**src/rtl/pool_ofm_writeback_if.sv**
```systemverilog
// Pixel-in stream and SRAM write port of the pooled output-feature-map writeback stage.
// master = writeback block side, slave = producer/SRAM environment side.
interface pool_ofm_writeback_if #(
    parameter int DATA_WID = 16,
    parameter int PACK_NUM = 4,
    parameter int ADDR_B   = 12
);
    logic                         in_valid;
    logic [DATA_WID-1:0]          in_data;
    logic                         in_last;
    logic                         in_ready;
    logic                         mem_wr_en;
    logic [ADDR_B-1:0]            mem_wr_addr;
    logic [PACK_NUM*DATA_WID-1:0] mem_wr_data;
    logic                         mem_wr_ready;

    modport master (
        input  in_valid, in_data, in_last, mem_wr_ready,
        output in_ready, mem_wr_en, mem_wr_addr, mem_wr_data
    );

    modport slave (
        output in_valid, in_data, in_last, mem_wr_ready,
        input  in_ready, mem_wr_en, mem_wr_addr, mem_wr_data
    );
endinterface

```
**src/rtl/pool_ofm_writeback.sv**
```systemverilog
// Packs pooled pixels PACK_NUM per word, queues words in a small FIFO and
// writes them into a ring region of output feature-map SRAM.
module pool_ofm_writeback #(
    parameter int DATA_WID   = 16,
    parameter int PACK_NUM   = 4,
    parameter int FIFO_DEPTH = 8,
    parameter int ADDR_B     = 12
) (
    input  logic                  clk,
    input  logic                  reset,
    input  logic                  cfg_start,
    input  logic [ADDR_B-1:0]     cfg_base_addr,
    input  logic [ADDR_B-1:0]     cfg_num_words,
    pool_ofm_writeback_if.master  bus,
    output logic                  busy,
    output logic                  done,
    output logic                  err
);
    localparam int LW = $clog2(PACK_NUM);
    localparam int PW = $clog2(FIFO_DEPTH);
    localparam int CW = PW + 1;

    typedef logic [PACK_NUM-1:0][DATA_WID-1:0] word_t;
    typedef enum logic [1:0] {IDLE, RUN, FLUSH, DONE} state_t;

    state_t            state_q, state_d;
    logic [ADDR_B-1:0] base_q, base_d, nwords_q, nwords_d, wptr_q, wptr_d;
    logic [LW-1:0]     lane_cnt_q, lane_cnt_d;
    word_t             lane_q, lane_d;
    logic [PW-1:0]     fwr_q, fwr_d, frd_q, frd_d;
    logic [CW-1:0]     cnt_q, cnt_d;
    logic              err_q, err_d;
    word_t             fifo_mem [FIFO_DEPTH];
    word_t             push_word;
    logic              accept, push, pop, wr_en;

    assign bus.in_ready = (state_q == RUN) && (cnt_q != CW'(FIFO_DEPTH));
    assign accept       = bus.in_valid && bus.in_ready;
    assign push         = accept && (bus.in_last || lane_cnt_q == LW'(PACK_NUM - 1));
    assign wr_en        = (state_q == RUN || state_q == FLUSH) && (cnt_q != '0);
    assign pop          = wr_en && bus.mem_wr_ready;

    assign bus.mem_wr_en   = wr_en;
    // Outputs are forced to zero when idle so reset leaves a clean bus.
    assign bus.mem_wr_addr = wr_en ? base_q + wptr_q : '0;
    assign bus.mem_wr_data = wr_en ? fifo_mem[frd_q] : '0;

    assign busy = (state_q == RUN) || (state_q == FLUSH);
    assign done = (state_q == DONE);
    assign err  = err_q;

    // Lanes below the counter come from registers, the current lane from the
    // input, and anything above is zero padding for a short final word.
    always_comb begin
        push_word = '0;
        for (int i = 0; i < PACK_NUM; i++) begin
            if (LW'(i) < lane_cnt_q)
                push_word[i] = lane_q[i];
            else if (LW'(i) == lane_cnt_q)
                push_word[i] = bus.in_data;
        end
    end

    always_comb begin
        state_d    = state_q;
        base_d     = base_q;
        nwords_d   = nwords_q;
        wptr_d     = wptr_q;
        lane_cnt_d = lane_cnt_q;
        lane_d     = lane_q;
        err_d      = err_q;
        unique case (state_q)
            IDLE: begin
                if (cfg_start) begin
                    state_d    = RUN;
                    base_d     = cfg_base_addr;
                    nwords_d   = cfg_num_words;
                    err_d      = 1'b0;
                    lane_cnt_d = '0;
                    wptr_d     = '0;
                end else if (bus.in_valid) begin
                    err_d = 1'b1;
                end
            end
            RUN: begin
                if (accept) begin
                    lane_d[lane_cnt_q] = bus.in_data;
                    lane_cnt_d         = push ? '0 : lane_cnt_q + LW'(1);
                    if (bus.in_last) state_d = FLUSH;
                end
            end
            FLUSH: begin
                if (bus.in_valid) err_d = 1'b1;
                if (cnt_q == '0) state_d = DONE;
            end
            DONE: state_d = IDLE;
            default: state_d = IDLE;
        endcase
        if (pop)
            wptr_d = (wptr_q == nwords_q - ADDR_B'(1)) ? '0 : wptr_q + ADDR_B'(1);
    end

    always_comb begin
        fwr_d = push ? fwr_q + PW'(1) : fwr_q;
        frd_d = pop  ? frd_q + PW'(1) : frd_q;
        unique case ({push, pop})
            2'b10:   cnt_d = cnt_q + CW'(1);
            2'b01:   cnt_d = cnt_q - CW'(1);
            default: cnt_d = cnt_q;
        endcase
    end

    always_ff @(posedge clk) begin
        if (!reset) begin
            state_q    <= IDLE;
            base_q     <= '0;
            nwords_q   <= '0;
            wptr_q     <= '0;
            lane_cnt_q <= '0;
            lane_q     <= '0;
            fwr_q      <= '0;
            frd_q      <= '0;
            cnt_q      <= '0;
            err_q      <= 1'b0;
        end else begin
            state_q    <= state_d;
            base_q     <= base_d;
            nwords_q   <= nwords_d;
            wptr_q     <= wptr_d;
            lane_cnt_q <= lane_cnt_d;
            lane_q     <= lane_d;
            fwr_q      <= fwr_d;
            frd_q      <= frd_d;
            cnt_q      <= cnt_d;
            err_q      <= err_d;
        end
    end

    // Storage needs no reset: the count alone decides what is valid.
    always_ff @(posedge clk) begin
        if (push) fifo_mem[fwr_q] <= push_word;
    end
endmodule

```
**src/flat_wrapper.sv**
```systemverilog
// flat-port wrapper written by rule: the top's interface ports become plain ports
module pool_ofm_writeback_flat 
#(
    parameter int DATA_WID   = 16,
    parameter int PACK_NUM   = 4,
    parameter int FIFO_DEPTH = 8,
    parameter int ADDR_B     = 12
)
  (clk, reset, cfg_start, cfg_base_addr, cfg_num_words, busy, done, err, bus_in_valid, bus_in_data, bus_in_last, bus_mem_wr_ready, bus_in_ready, bus_mem_wr_en, bus_mem_wr_addr, bus_mem_wr_data);
  pool_ofm_writeback_if #(.DATA_WID(DATA_WID), .PACK_NUM(PACK_NUM), .ADDR_B(ADDR_B)) bus_i ();
  input  logic clk;
  input  logic reset;
  input  logic cfg_start;
  input  logic [ADDR_B-1:0] cfg_base_addr;
  input  logic [ADDR_B-1:0] cfg_num_words;
  output logic busy;
  output logic done;
  output logic err;
  input wire logic [$bits(bus_i.in_valid)-1:0] bus_in_valid;
  input wire logic [$bits(bus_i.in_data)-1:0] bus_in_data;
  input wire logic [$bits(bus_i.in_last)-1:0] bus_in_last;
  input wire logic [$bits(bus_i.mem_wr_ready)-1:0] bus_mem_wr_ready;
  output wire logic [$bits(bus_i.in_ready)-1:0] bus_in_ready;
  output wire logic [$bits(bus_i.mem_wr_en)-1:0] bus_mem_wr_en;
  output wire logic [$bits(bus_i.mem_wr_addr)-1:0] bus_mem_wr_addr;
  output wire logic [$bits(bus_i.mem_wr_data)-1:0] bus_mem_wr_data;
  assign bus_i.in_valid = bus_in_valid;
  assign bus_i.in_data = bus_in_data;
  assign bus_i.in_last = bus_in_last;
  assign bus_i.mem_wr_ready = bus_mem_wr_ready;
  assign bus_in_ready = bus_i.in_ready;
  assign bus_mem_wr_en = bus_i.mem_wr_en;
  assign bus_mem_wr_addr = bus_i.mem_wr_addr;
  assign bus_mem_wr_data = bus_i.mem_wr_data;
  pool_ofm_writeback #(.DATA_WID(DATA_WID), .PACK_NUM(PACK_NUM), .FIFO_DEPTH(FIFO_DEPTH), .ADDR_B(ADDR_B)) u_core (.clk(clk), .reset(reset), .cfg_start(cfg_start), .cfg_base_addr(cfg_base_addr), .cfg_num_words(cfg_num_words), .bus(bus_i), .busy(busy), .done(done), .err(err));
endmodule
```
**config.mk**
```make
export PLATFORM = asap7
export DESIGN_NAME = pool_ofm_writeback_flat
export DESIGN_NICKNAME = d
export VERILOG_FILES = /design/src/rtl/pool_ofm_writeback_if.sv /design/src/rtl/pool_ofm_writeback.sv /design/src/flat_wrapper.sv
export SDC_FILE = /design/constraint.sdc
export NUM_CORES = 1
export LEC_CHECK = 0
export CAP_MARGIN = 10
export CORE_MARGIN = 2.5
export CORE_UTILIZATION = 65
export CORNER = WC
export DETAILED_ROUTE_END_ITERATION = 10
export DONT_BUFFER_PORTS = 1
export PLACE_DENSITY = 0.84
export SLEW_MARGIN = 20
export SYNTH_ARGS = -nofsm -noshare
export SYNTH_HDL_FRONTEND = slang
export SYNTH_SLANG_ARGS = --single-unit
```
**constraint.sdc**
```tcl
# times in ps, capacitances in fF
create_clock -name clk -period 1700 [get_ports clk]
set_input_delay 85 -clock clk [delete_from_list [all_inputs] [get_ports clk]]
set_output_delay 85 -clock clk [all_outputs]
set_load 1 [all_outputs]
```
Word level (Yosys, flattened, before mapping)
Memories as Yosys holds them, arrays and structs flattened. A register that Yosys moved wholly into a read port is not among the register bits.
Index checks and enable logic that the tools add are counted.

operators by class
  magnitude comparators = 5
  multiplexer cells = 33
  $add $sub $neg = 8
  reductions and logical operators = 22
  equality and inequality tests = 15

operators by type and width
  operator                 number
  $mux W16                 8
  $bwmux W64               1
  $mux W64                 1
  $mux W12                 5
  $demux W16 S2            1
  $mux W2                  7
  $add A12 B1 Y12 const B  1
  $add A12 B12 Y12         1
  $eq A12 B12 Y1           1
  $sub A12 B1 Y12 const B  1
  $reduce_bool A2 Y1       5
  $eq A2 B2 Y1 const B     4
  $pmux W2 S4              1
  $pmux W4 S2              1
  $add A3 B1 Y3 const B    2
  $logic_and A1 B1 Y1      6
  $mux W3                  2
  $ne A2 B2 Y1 const B     3
  $reduce_and A2 Y1        3
  $add A4 B1 Y4 const B    1
  $eq A2 B1 Y1 const B     2
  $eq A2 B2 Y1 const A     2
  $logic_not A2 Y1         2
  $logic_not A4 Y1         1
  16 further kinds         21

word-level totals
  RAM bits = 512
  memories = 1
  input port bits = 46
  output and inout bits = 81
  register bits after elaboration = 115

memories
  name             depth  bits a word  rd ports  clocked after memory_dff  wr ports  line                      text
  u_core.fifo_mem  8      64           1         1                         1         pool_ofm_writeback.sv:33  word_t fifo_mem [FIFO_DEPTH];

Longest topological paths before layout
Gate-level depths: netlist (run 1).

  depth in word-level cells = 7
  depth in mapped cells = 11
  gate-level depth less buffers = 10

Worst setup path after synthesis (run 1)
OpenSTA, ideal clock, no wires.

  kind = register to output
  from = register u_core.wptr_q[0]
  to = output port bus_mem_wr_addr[9]
  data required time = 1615.0 ps
  cell stages (with the launch flop) = 12
  data arrival time = 526.6 ps
  path buffers = 1
  setup slack = 1088.4 ps
  path through = DFFHQNx1 BUFx2 OR2x2 FAx1 FAx1 OAI21x1 AO221x1 NAND2x1 MAJx2 MAJx2 XNOR2x2 AND2x2

on the way
  longest elaborated chain between the ends = 2

ends and longest elaborated chain
  item                      line                       text
  start: declaration        pool_ofm_writeback.sv:27   logic [ADDR_B-1:0] base_q, base_d, nwords_q, nwords_d, wptr_q, wptr_d;
  start signal: assignment  pool_ofm_writeback.sv:129  wptr_q <= wptr_d;
  $add A12 B12 Y12          pool_ofm_writeback.sv:45   assign bus.mem_wr_addr = wr_en ? base_q + wptr_q : '0;
  $mux W12                  pool_ofm_writeback.sv:45
  end: declaration          flat_wrapper.sv:25         output wire logic [$bits(bus_i.mem_wr_addr)-1:0] bus_mem_wr_addr;

No other way between the ends.

Worst setup path in the final report (run 1)
  from = register u_core.lane_cnt_q[1]
  to = memory u_core.fifo_mem[7][8] in the netlist's numbering

on the way
  longest elaborated chain between the ends = 5

ends and longest elaborated chain
  item                           line                       text
  start: declaration             pool_ofm_writeback.sv:28   logic [LW-1:0] lane_cnt_q, lane_cnt_d;
  start signal: assignment       pool_ofm_writeback.sv:130  lane_cnt_q <= lane_cnt_d;
  $eq A2 B2 Y1                   pool_ofm_writeback.sv:39   assign push = accept && (bus.in_last || lane_cnt_q == LW'(PACK_NUM - 1));
  $logic_or A1 B1 Y1             pool_ofm_writeback.sv:39
  $logic_and A1 B1 Y1            pool_ofm_writeback.sv:39
  $mux W1                        pool_ofm_writeback.sv:141  if (push) fifo_mem[fwr_q] <= push_word;
  $mux W1 (not written as such)  pool_ofm_writeback.sv:141
  end: declaration               pool_ofm_writeback.sv:33

Parallel ways exist; a longest one is shown, timed or not.

==> results of run 1 <==
layout make-up:
cell class / instances / area (um^2)
Sequential cell: 614 / 179.1
Inverter: 308 / 13.57
Clock inverter: 8 / 0.6853
Clock buffer: 53 / 13.62
Fill cell: 3143 / 216.1
Timing Repair Buffer: 159 / 18.23
Multi-Input combinational cell: 2227 / 213.8
Tap cell: 238 / 6.940
stage by stage:
step,util [%],std cells
4_1_cts,66.10,3567
3_3_place_gp,62.99,3429
6_report,67.36,3607
3_5_place_dp,63.12,3433
5_1_grt,67.36,3607
2_1_floorplan,-,3543
critical path, cell delays in order, from the launching register on:
cell and delay [ps]:
DFFHQNx1 157, NOR2x1 151, NOR2x1 46, OR3x1 87, OR3x1 55, BUFx2 97, NOR2x2 130, BUFx2 143
AND2x2 62, AO21x1 26
path summary, 6_finish.rpt:
kind	depth (start not counted)	end	slack (ps)
min reg2reg	2	flop	96
max	9	u_core.fifo_mem[7][8]	706
max reg2reg	9	u_core.fifo_mem[7][8]	706
min	2	u_core.fifo_mem[5][59]	6
report_power, final:
part | switching [mW] | total [mW] | internal [mW]
logic | 0.0450 | 0.111 | 0.0622
registers | 0.0133 | 0.383 | 0.367
clock network | 0.117 | 0.249 | 0.132
total | 0.175 | 0.743 | 0.562
metal layers:
metal / wire length (um) / global-route usage (%) / vias to the layer above
M7: 0 / 0 / -
M6: 14 / 0 / 0
M5: 244 / 1.930 / 13
M4: 1441 / 4.066 / 225
M3: 4765 / 24.12 / 2193
M2: 3262 / 26.25 / 16370
M1: - / - / 11230
cells in the final DEF, fill, tap and decap left out, types with 7 or more instances in the layout:
master	Yosys	layout
AND2x2	235	235
AND3x1	82	82
AND4x1	12	12
AO21x1	464	464
AO32x1	8	8
BUFx10	0	19
BUFx12f	0	9
BUFx16f	0	40
BUFx2	356	108
BUFx3	33	10
DFFHQNx1	614	611
INVx1	307	304
MAJx2	7	7
NAND2x1	408	408
NOR2x1	216	216
OA211x2	350	350
OA21x2	151	151
OR2x2	43	43
OR3x1	158	158
OR4x1	9	9
XNOR2x2	32	32
XOR2x2	14	14
sequential cells by signal, summed over array words and instances, names as in the netlist, named ones only:
signal and cells:
u_core.nwords_q 12, u_core.frd_q 3, u_core.lane_cnt_q 2, u_core.wptr_q 12
u_core.fifo_mem 512, u_core.state_q 2, u_core.base_q 12, u_core.fwr_q 3
u_core.err 1, u_core.lane_q 48, u_core.cnt_q 4
cell families after synthesis:
kind of cell | share of synthesized area, %
adders and majority gates | 0.3512
xor gates and xnor gates | 1.773
buffers and inverters | 9.872
and+or+nand+nor | 23.81
DFF | 41.08
AOI/OAI and AO/OA | 23.12
what timing repair did:
item                                    in CTS  in global routing
setup buffers                                0                  0
hold buffers                                73                  8
hold endpoints to repair                    95                 14
endpoints found under the setup margin       0                  0
==> impl_metrics.json, run 1 <==
{
  "final_max_slew_viol_count": 0,
  "finalCritPeriodShare_pct": 58.50,
  "synthesis.nets": 3592,
  "path_max_fanout": 38,
  "rsz0062_at_grt": "no",
  "hold_viol": 0,
  "async_flop_share_pct": 0,
  "synth_cell_types": 40,
  "placed_area_um2": 417.9,
  "seq_area_frac_synth_pct": 41.08,
  "critPathKind": "flop to flop",
  "clock.fmax_mhz": 1006,
  "status": "finished, final reports clean",
  "arrival_ps": 1100,
  "synth_commonest_cells": "DFFHQNx1 (614), AO21x1 (464), NAND2x1 (408)",
  "numCtsBuffers": 34,
  "crit_required_ps": 1806,
  "clk_latency_ps": 136,
  "dieWidth_um": 30.89,
  "grt_pass1_vias": 26750,
  "clk_pin_slew_ps": 25,
  "die_y_um": 30.89,
  "grt_pass1_wl_um": 14540,
  "synth.most_common_cell": "DFFHQNx1",
  "grt_max_degree": 101,
  "finalSetupTns_ps": 0,
  "post-place-ws_ps": 725.6,
  "io_buffers": 0,
  "clock-sinks": 614,
  "netlist_area_um2": 435.9,
  "yosysWarnings": 1,
  "worstSetupEndpointType": "flop",
  "synth_top_area_share_pct": 41.08,
  "antenna_cells": 0,
  "hold_slack_ps": 5.698,
  "peakVddDrop_mv": 1.036,
  "cts_tree": "done",
  "nNetsFinal": 3393,
  "root_buffer": "BUFx8",
  "fp.coreArea_um2": 662.1,
  "ys_ff_latch": 614,
  "setup_viol": 0,
  "synth_cells": 3543,
  "routedWlPerCell_um": 2.697,
  "r2r_start": "u_core.lane_cnt_q[1]",
  "start_util_pct": 65.83,
  "slew_headroom_pct": 17.08,
  "ios": 127,
  "drt_pass1_iterations": 4,
  "fin_area_um2": 446.0,
  "min_path_type": "input pin to flop",
  "clockBufferDepth": 3,
  "drt-total-wl_um": 9728,
  "tightest_slew_ps": 265.3,
  "initialDrtViolationCount": 808,
  "num_vias": 30040,
  "dp_hpwl_um": 5748,
  "grt_overflow": 0,
  "area_growth_pct": 2.318,
  "die_area_um2": 954.4,
  "htreeDepth": 2,
  "rows": 95,
  "worst_slack_ps": 705.5,
  "track_usage_pct": 11.62,
  "cp-startpoint": "u_core.lane_cnt_q[1]",
  "p_leak_nw": 6324,
  "synth.avg_cell_area_um2": 0.1230,
  "crit_path_start_kind": "flop",
  "p_per_area_nw_per_um2": 1666,
  "drtAntennaViolNets": 0,
  "max_cap_violations": 0,
  "finClkSkew_ps": 13.70,
  "layout-drive-gt1-share_pct": 31.67,
  "yosys-top-cells-area": "DFFHQNx1 (41%), OA211x2 (9.4%), AO21x1 (9.3%)",
  "total_power_mw": 0.7432,
  "min_from": "bus_in_data[11]",
  "drc": 0,
  "yosys.area.top_type": "DFFHQNx1",
  "via_per_inst": 8.327,
  "finalCriticalPeriod_ps": 994.5,
  "ys.flop_type": "DFFHQNx1",
  "gp_congestion": 0.5621
}
Power figures use the tool's default switching activity.
==> run 2, diff against run 1 <==
- ABC_AREA: unset -> 1
- CORE_UTILIZATION: 65 -> 57
- PLACE_DENSITY: 0.84 -> 0.78
- clock period: 1700 -> 900 ps (I/O delays scaled with it)
==> run 2 against run 1 <==
  * Flip-flop and latch count unchanged
  * Critical path depth decreased by 3
  * Routed wire length decreased by 6.6%
  * Via count decreased by 4.8%
  * Global-route usage decreased by 1.4 points
  * Clock skew increased by 1.3 ps
  * Combinational power increased to 2.9 times the previous value
  * Hold slack improved by 4.1 ps
  * Power increased by 120%
  * Utilization decreased by 7.4 points
  * Largest power group unchanged
  * Highest routed layer is now M5
==> impl_metrics.json, run 2 <==
{
  "status": "finished, final reports clean",
  "r2r_start": "u_core.state_q[1]",
  "post-place-ws_ps": 222.5,
  "p_leak_nw": 5666,
  "ys_ff_latch": 614,
  "setup_viol": 0,
  "die_y_um": 32.17,
  "synth.avg_cell_area_um2": 0.1273,
  "num_vias": 28610,
  "track_usage_pct": 10.18,
  "cpMaxStageDelayCell": "DFFHQNx3",
  "combPwrFrac_pct": 19.9,
  "routedWlPerCell_um": 2.598,
  "start_util_pct": 58.07,
  "grt_use_m3_pct": 21.60,
  "final_common_cell": "AO21x1",
  "io_buffers": 0,
  "r2r_end": "u_core.cnt_q[2]",
  "dp_hpwl_um": 5592,
  "synth_cell_types": 34,
  "tightest_slew_ps": 251.0,
  "fillers": 3464,
  "gp_congestion": 0.5610,
  "grt_overflow": 0,
  "grt_max_degree": 89,
  "finalCriticalPeriod_ps": 779.2,
  "fin_area_um2": 434.5,
  "netlist_area_um2": 420.8,
  "synth_top_area_share_pct": 42.55,
  "yosys.area.top_type": "DFFHQNx1",
  "path_max_fanout": 82,
  "power.share.clock_pct": 30.0,
  "cp_common_cell": "AO21x1",
  "power.switching_mw": 0.4203,
  "final_max_slew_viol_count": 0,
  "nNetsFinal": 3274,
  "synth_comb_area_leader": "compound AO/OA/AOI/OAI gates",
  "cp.buffers_inverters": 2,
  "hold_slack_ps": 9.823,
  "initialDrtViolationCount": 700,
  "die_area_um2": 1035,
  "reg_top3": "u_core.fifo_mem x512, u_core.lane_q x48",
  "async_flop_share_pct": 0,
  "slew_headroom_pct": 21.55,
  "synth_fa_ha_area_share_pct": 0.1767,
  "finClkSkew_ps": 15.04,
  "largest_register_ffs": 512,
  "drc": 0,
  "synth_cells": 3306,
  "dieWidth_um": 32.17,
  "layout-drive-gt1-share_pct": 14.15,
  "seq_area_um2": 179.1,
  "hold_viol": 0,
  "final_cell_mix": "AO21x1 (1127), DFFHQNx1 (611), NOR2x1 (499), BUFx2 (150), NAND2x1 (140)",
  "synth_commonest_cells": "AO21x1 (1127), DFFHQNx1 (614), NOR2x1 (499)",
  "finalCritPeriodShare_pct": 86.58,
  "peakVddDrop_mv": 2.547,
  "hold_depth": 4,
  "path_delay_family": "buffers and inverters",
  "critPathKind": "flop to output pin",
  "clk_pin_slew_ps": 25,
  "cts_tree": "done",
  "clock-sinks": 614,
  "via_per_inst": 8.175,
  "fp.coreArea_um2": 724.6,
  "drt-total-wl_um": 9089,
  "synthesis.nets": 3355,
  "synth.most_common_cell": "AO21x1",
  "htreeDepth": 2,
  "m2_usage_pct": 23.11,
  "yosys.area_share.simple_pct": 16.45,
  "p_per_area_nw_per_um2": 3725,
  "drt_pass1_iterations": 4,
  "cts_setup_buffers": 0,
  "synth_xor_xnor_area_share_pct": 0.8004,
  "synth_compound_area_share_pct": 32.52,
  "min_from": "cfg_base_addr[9]",
  "use_m4_pct": 2.742,
  "clock.fmax_mhz": 1283,
  "gr-max-usage-layer": "M2",
  "crit_required_ps": 855,
  "seq_area_frac_synth_pct": 42.55,
  "min_path_type": "input pin to flop",
  "p_int_mw": 1.192,
  "netSwitchingFraction_pct": 25.97,
  "total_power_mw": 1.618,
  "arrival_ps": 734,
  "drtAntennaViolNets": 0,
  "ios": 127,
  "placed_area_um2": 407.9,
  "r2r_cells": 15,
  "max_cap_violations": 0,
  "worst_slack_ps": 120.8,
  "rsz0062_at_grt": "no",
  "ys.flop_type": "DFFHQNx1",
  "root_buffer": "BUFx8",
  "path_cells": "INVx4 -> BUFx6f -> AO21x1 -> AO21x1 -> AO21x1 -> AOI21x1",
  "yosys-top-cells-area": "DFFHQNx1 (43%), AO21x1 (23%), NOR2x1 (10%)",
  "rrSetupSlack_ps": 217,
  "grt_pass1_vias": 26300,
  "clk_latency_ps": 138,
  "clockBufferDepth": 3,
  "antenna_cells": 0,
  "worstSetupEndpointType": "output pin",
  "yosysWarnings": 1,
  "top_register": "u_core.fifo_mem",
  "min_to": "u_core.base_q[9]",
  "crit_path_start_kind": "flop",
  "area_growth_pct": 3.250,
  "numCtsBuffers": 35,
  "grt_pass1_wl_um": 13950,
  "pwr-share-seq_pct": 50.1,
  "max_stage_delay_ps": 182,
  "rows": 99,
  "multi_input_area_um2": 210.2,
  "finalSetupTns_ps": 0
}
==> run 2: cell types whose count changed after synthesis, moves of 176 or more <==
cell     before   now
AND2x2      235    39
AO21x1      464  1127
INVx1       307   131
NAND2x1     408   140
NOR2x1      216   499
OA211x2     350    45
==> run 2: area by class of cell <==
type | count | share of cell area (%)
Timing Repair Buffer | 187 | 3.698
Multi-Input combinational cell | 2252 | 48.38
Sequential cell | 614 | 41.23
Clock buffer | 54 | 3.242
Inverter | 135 | 1.416
Clock inverter | 9 | 0.3758
Tap cell | 248 | 1.664
==> run 2: cells by family after synthesis <==
family,count (synthesis)
flip-flops,614
XOR/XNOR,21
buffers and inverters,440
adder cells (fa/ha/maj),4
AO/OA/AOI/OAI,1459
AND/OR/NAND/NOR,768
==> run 2: routing by layer <==
layer  up-vias  wire [um]
M7           -          0
M6           0          0
M3        1833       4515
M4         187       1076
M2       15640       3266
M1       10950          -
M5           0        230
==> run 2: tightest hold or removal path, stage by stage <==
cell and delay [ps]:
BUFx2 24, BUFx2 27, OA211x2 46, BUFx2 29
==> run 2: power groups by stage <==
stage                     logic [mW]  clock network [mW]  registers, mW
final                          0.322               0.486          0.810
after global routing           0.337               0.506          0.814
after CTS                      0.319               0.488          0.810
after detailed placement       0.302                   0          0.831
after global placement         0.297                   0          0.830
after floorplan                0.288                   0          0.825
==> run 2: worst max path at each step <==
stage | end | slack [ps] | cells after the start
after floorplan | u_core.cnt_q[2] | 348 | 15
after global routing | bus_mem_wr_data[56] | 100 | 6
after CTS | bus_mem_wr_data[19] | 107 | 6
after detailed placement | u_core.cnt_q[2] | 222 | 14
final | bus_mem_wr_data[38] | 121 | 6
after global placement | u_core.cnt_q[2] | 233 | 14
==> run 2: what timing repair did <==
action                                  4_1_cts  5_1_grt
hold endpoints to repair                    576       12
hold buffers                                131        3
endpoints found under the setup margin        0        0
==> run 2: per-stage QoR <==
step	cells	util, %
after floorplan	3306	-
after detailed placement	3296	56.29
after CTS	3490	59.79
after global routing	3499	59.96
after global placement	3294	56.21
final	3499	59.96
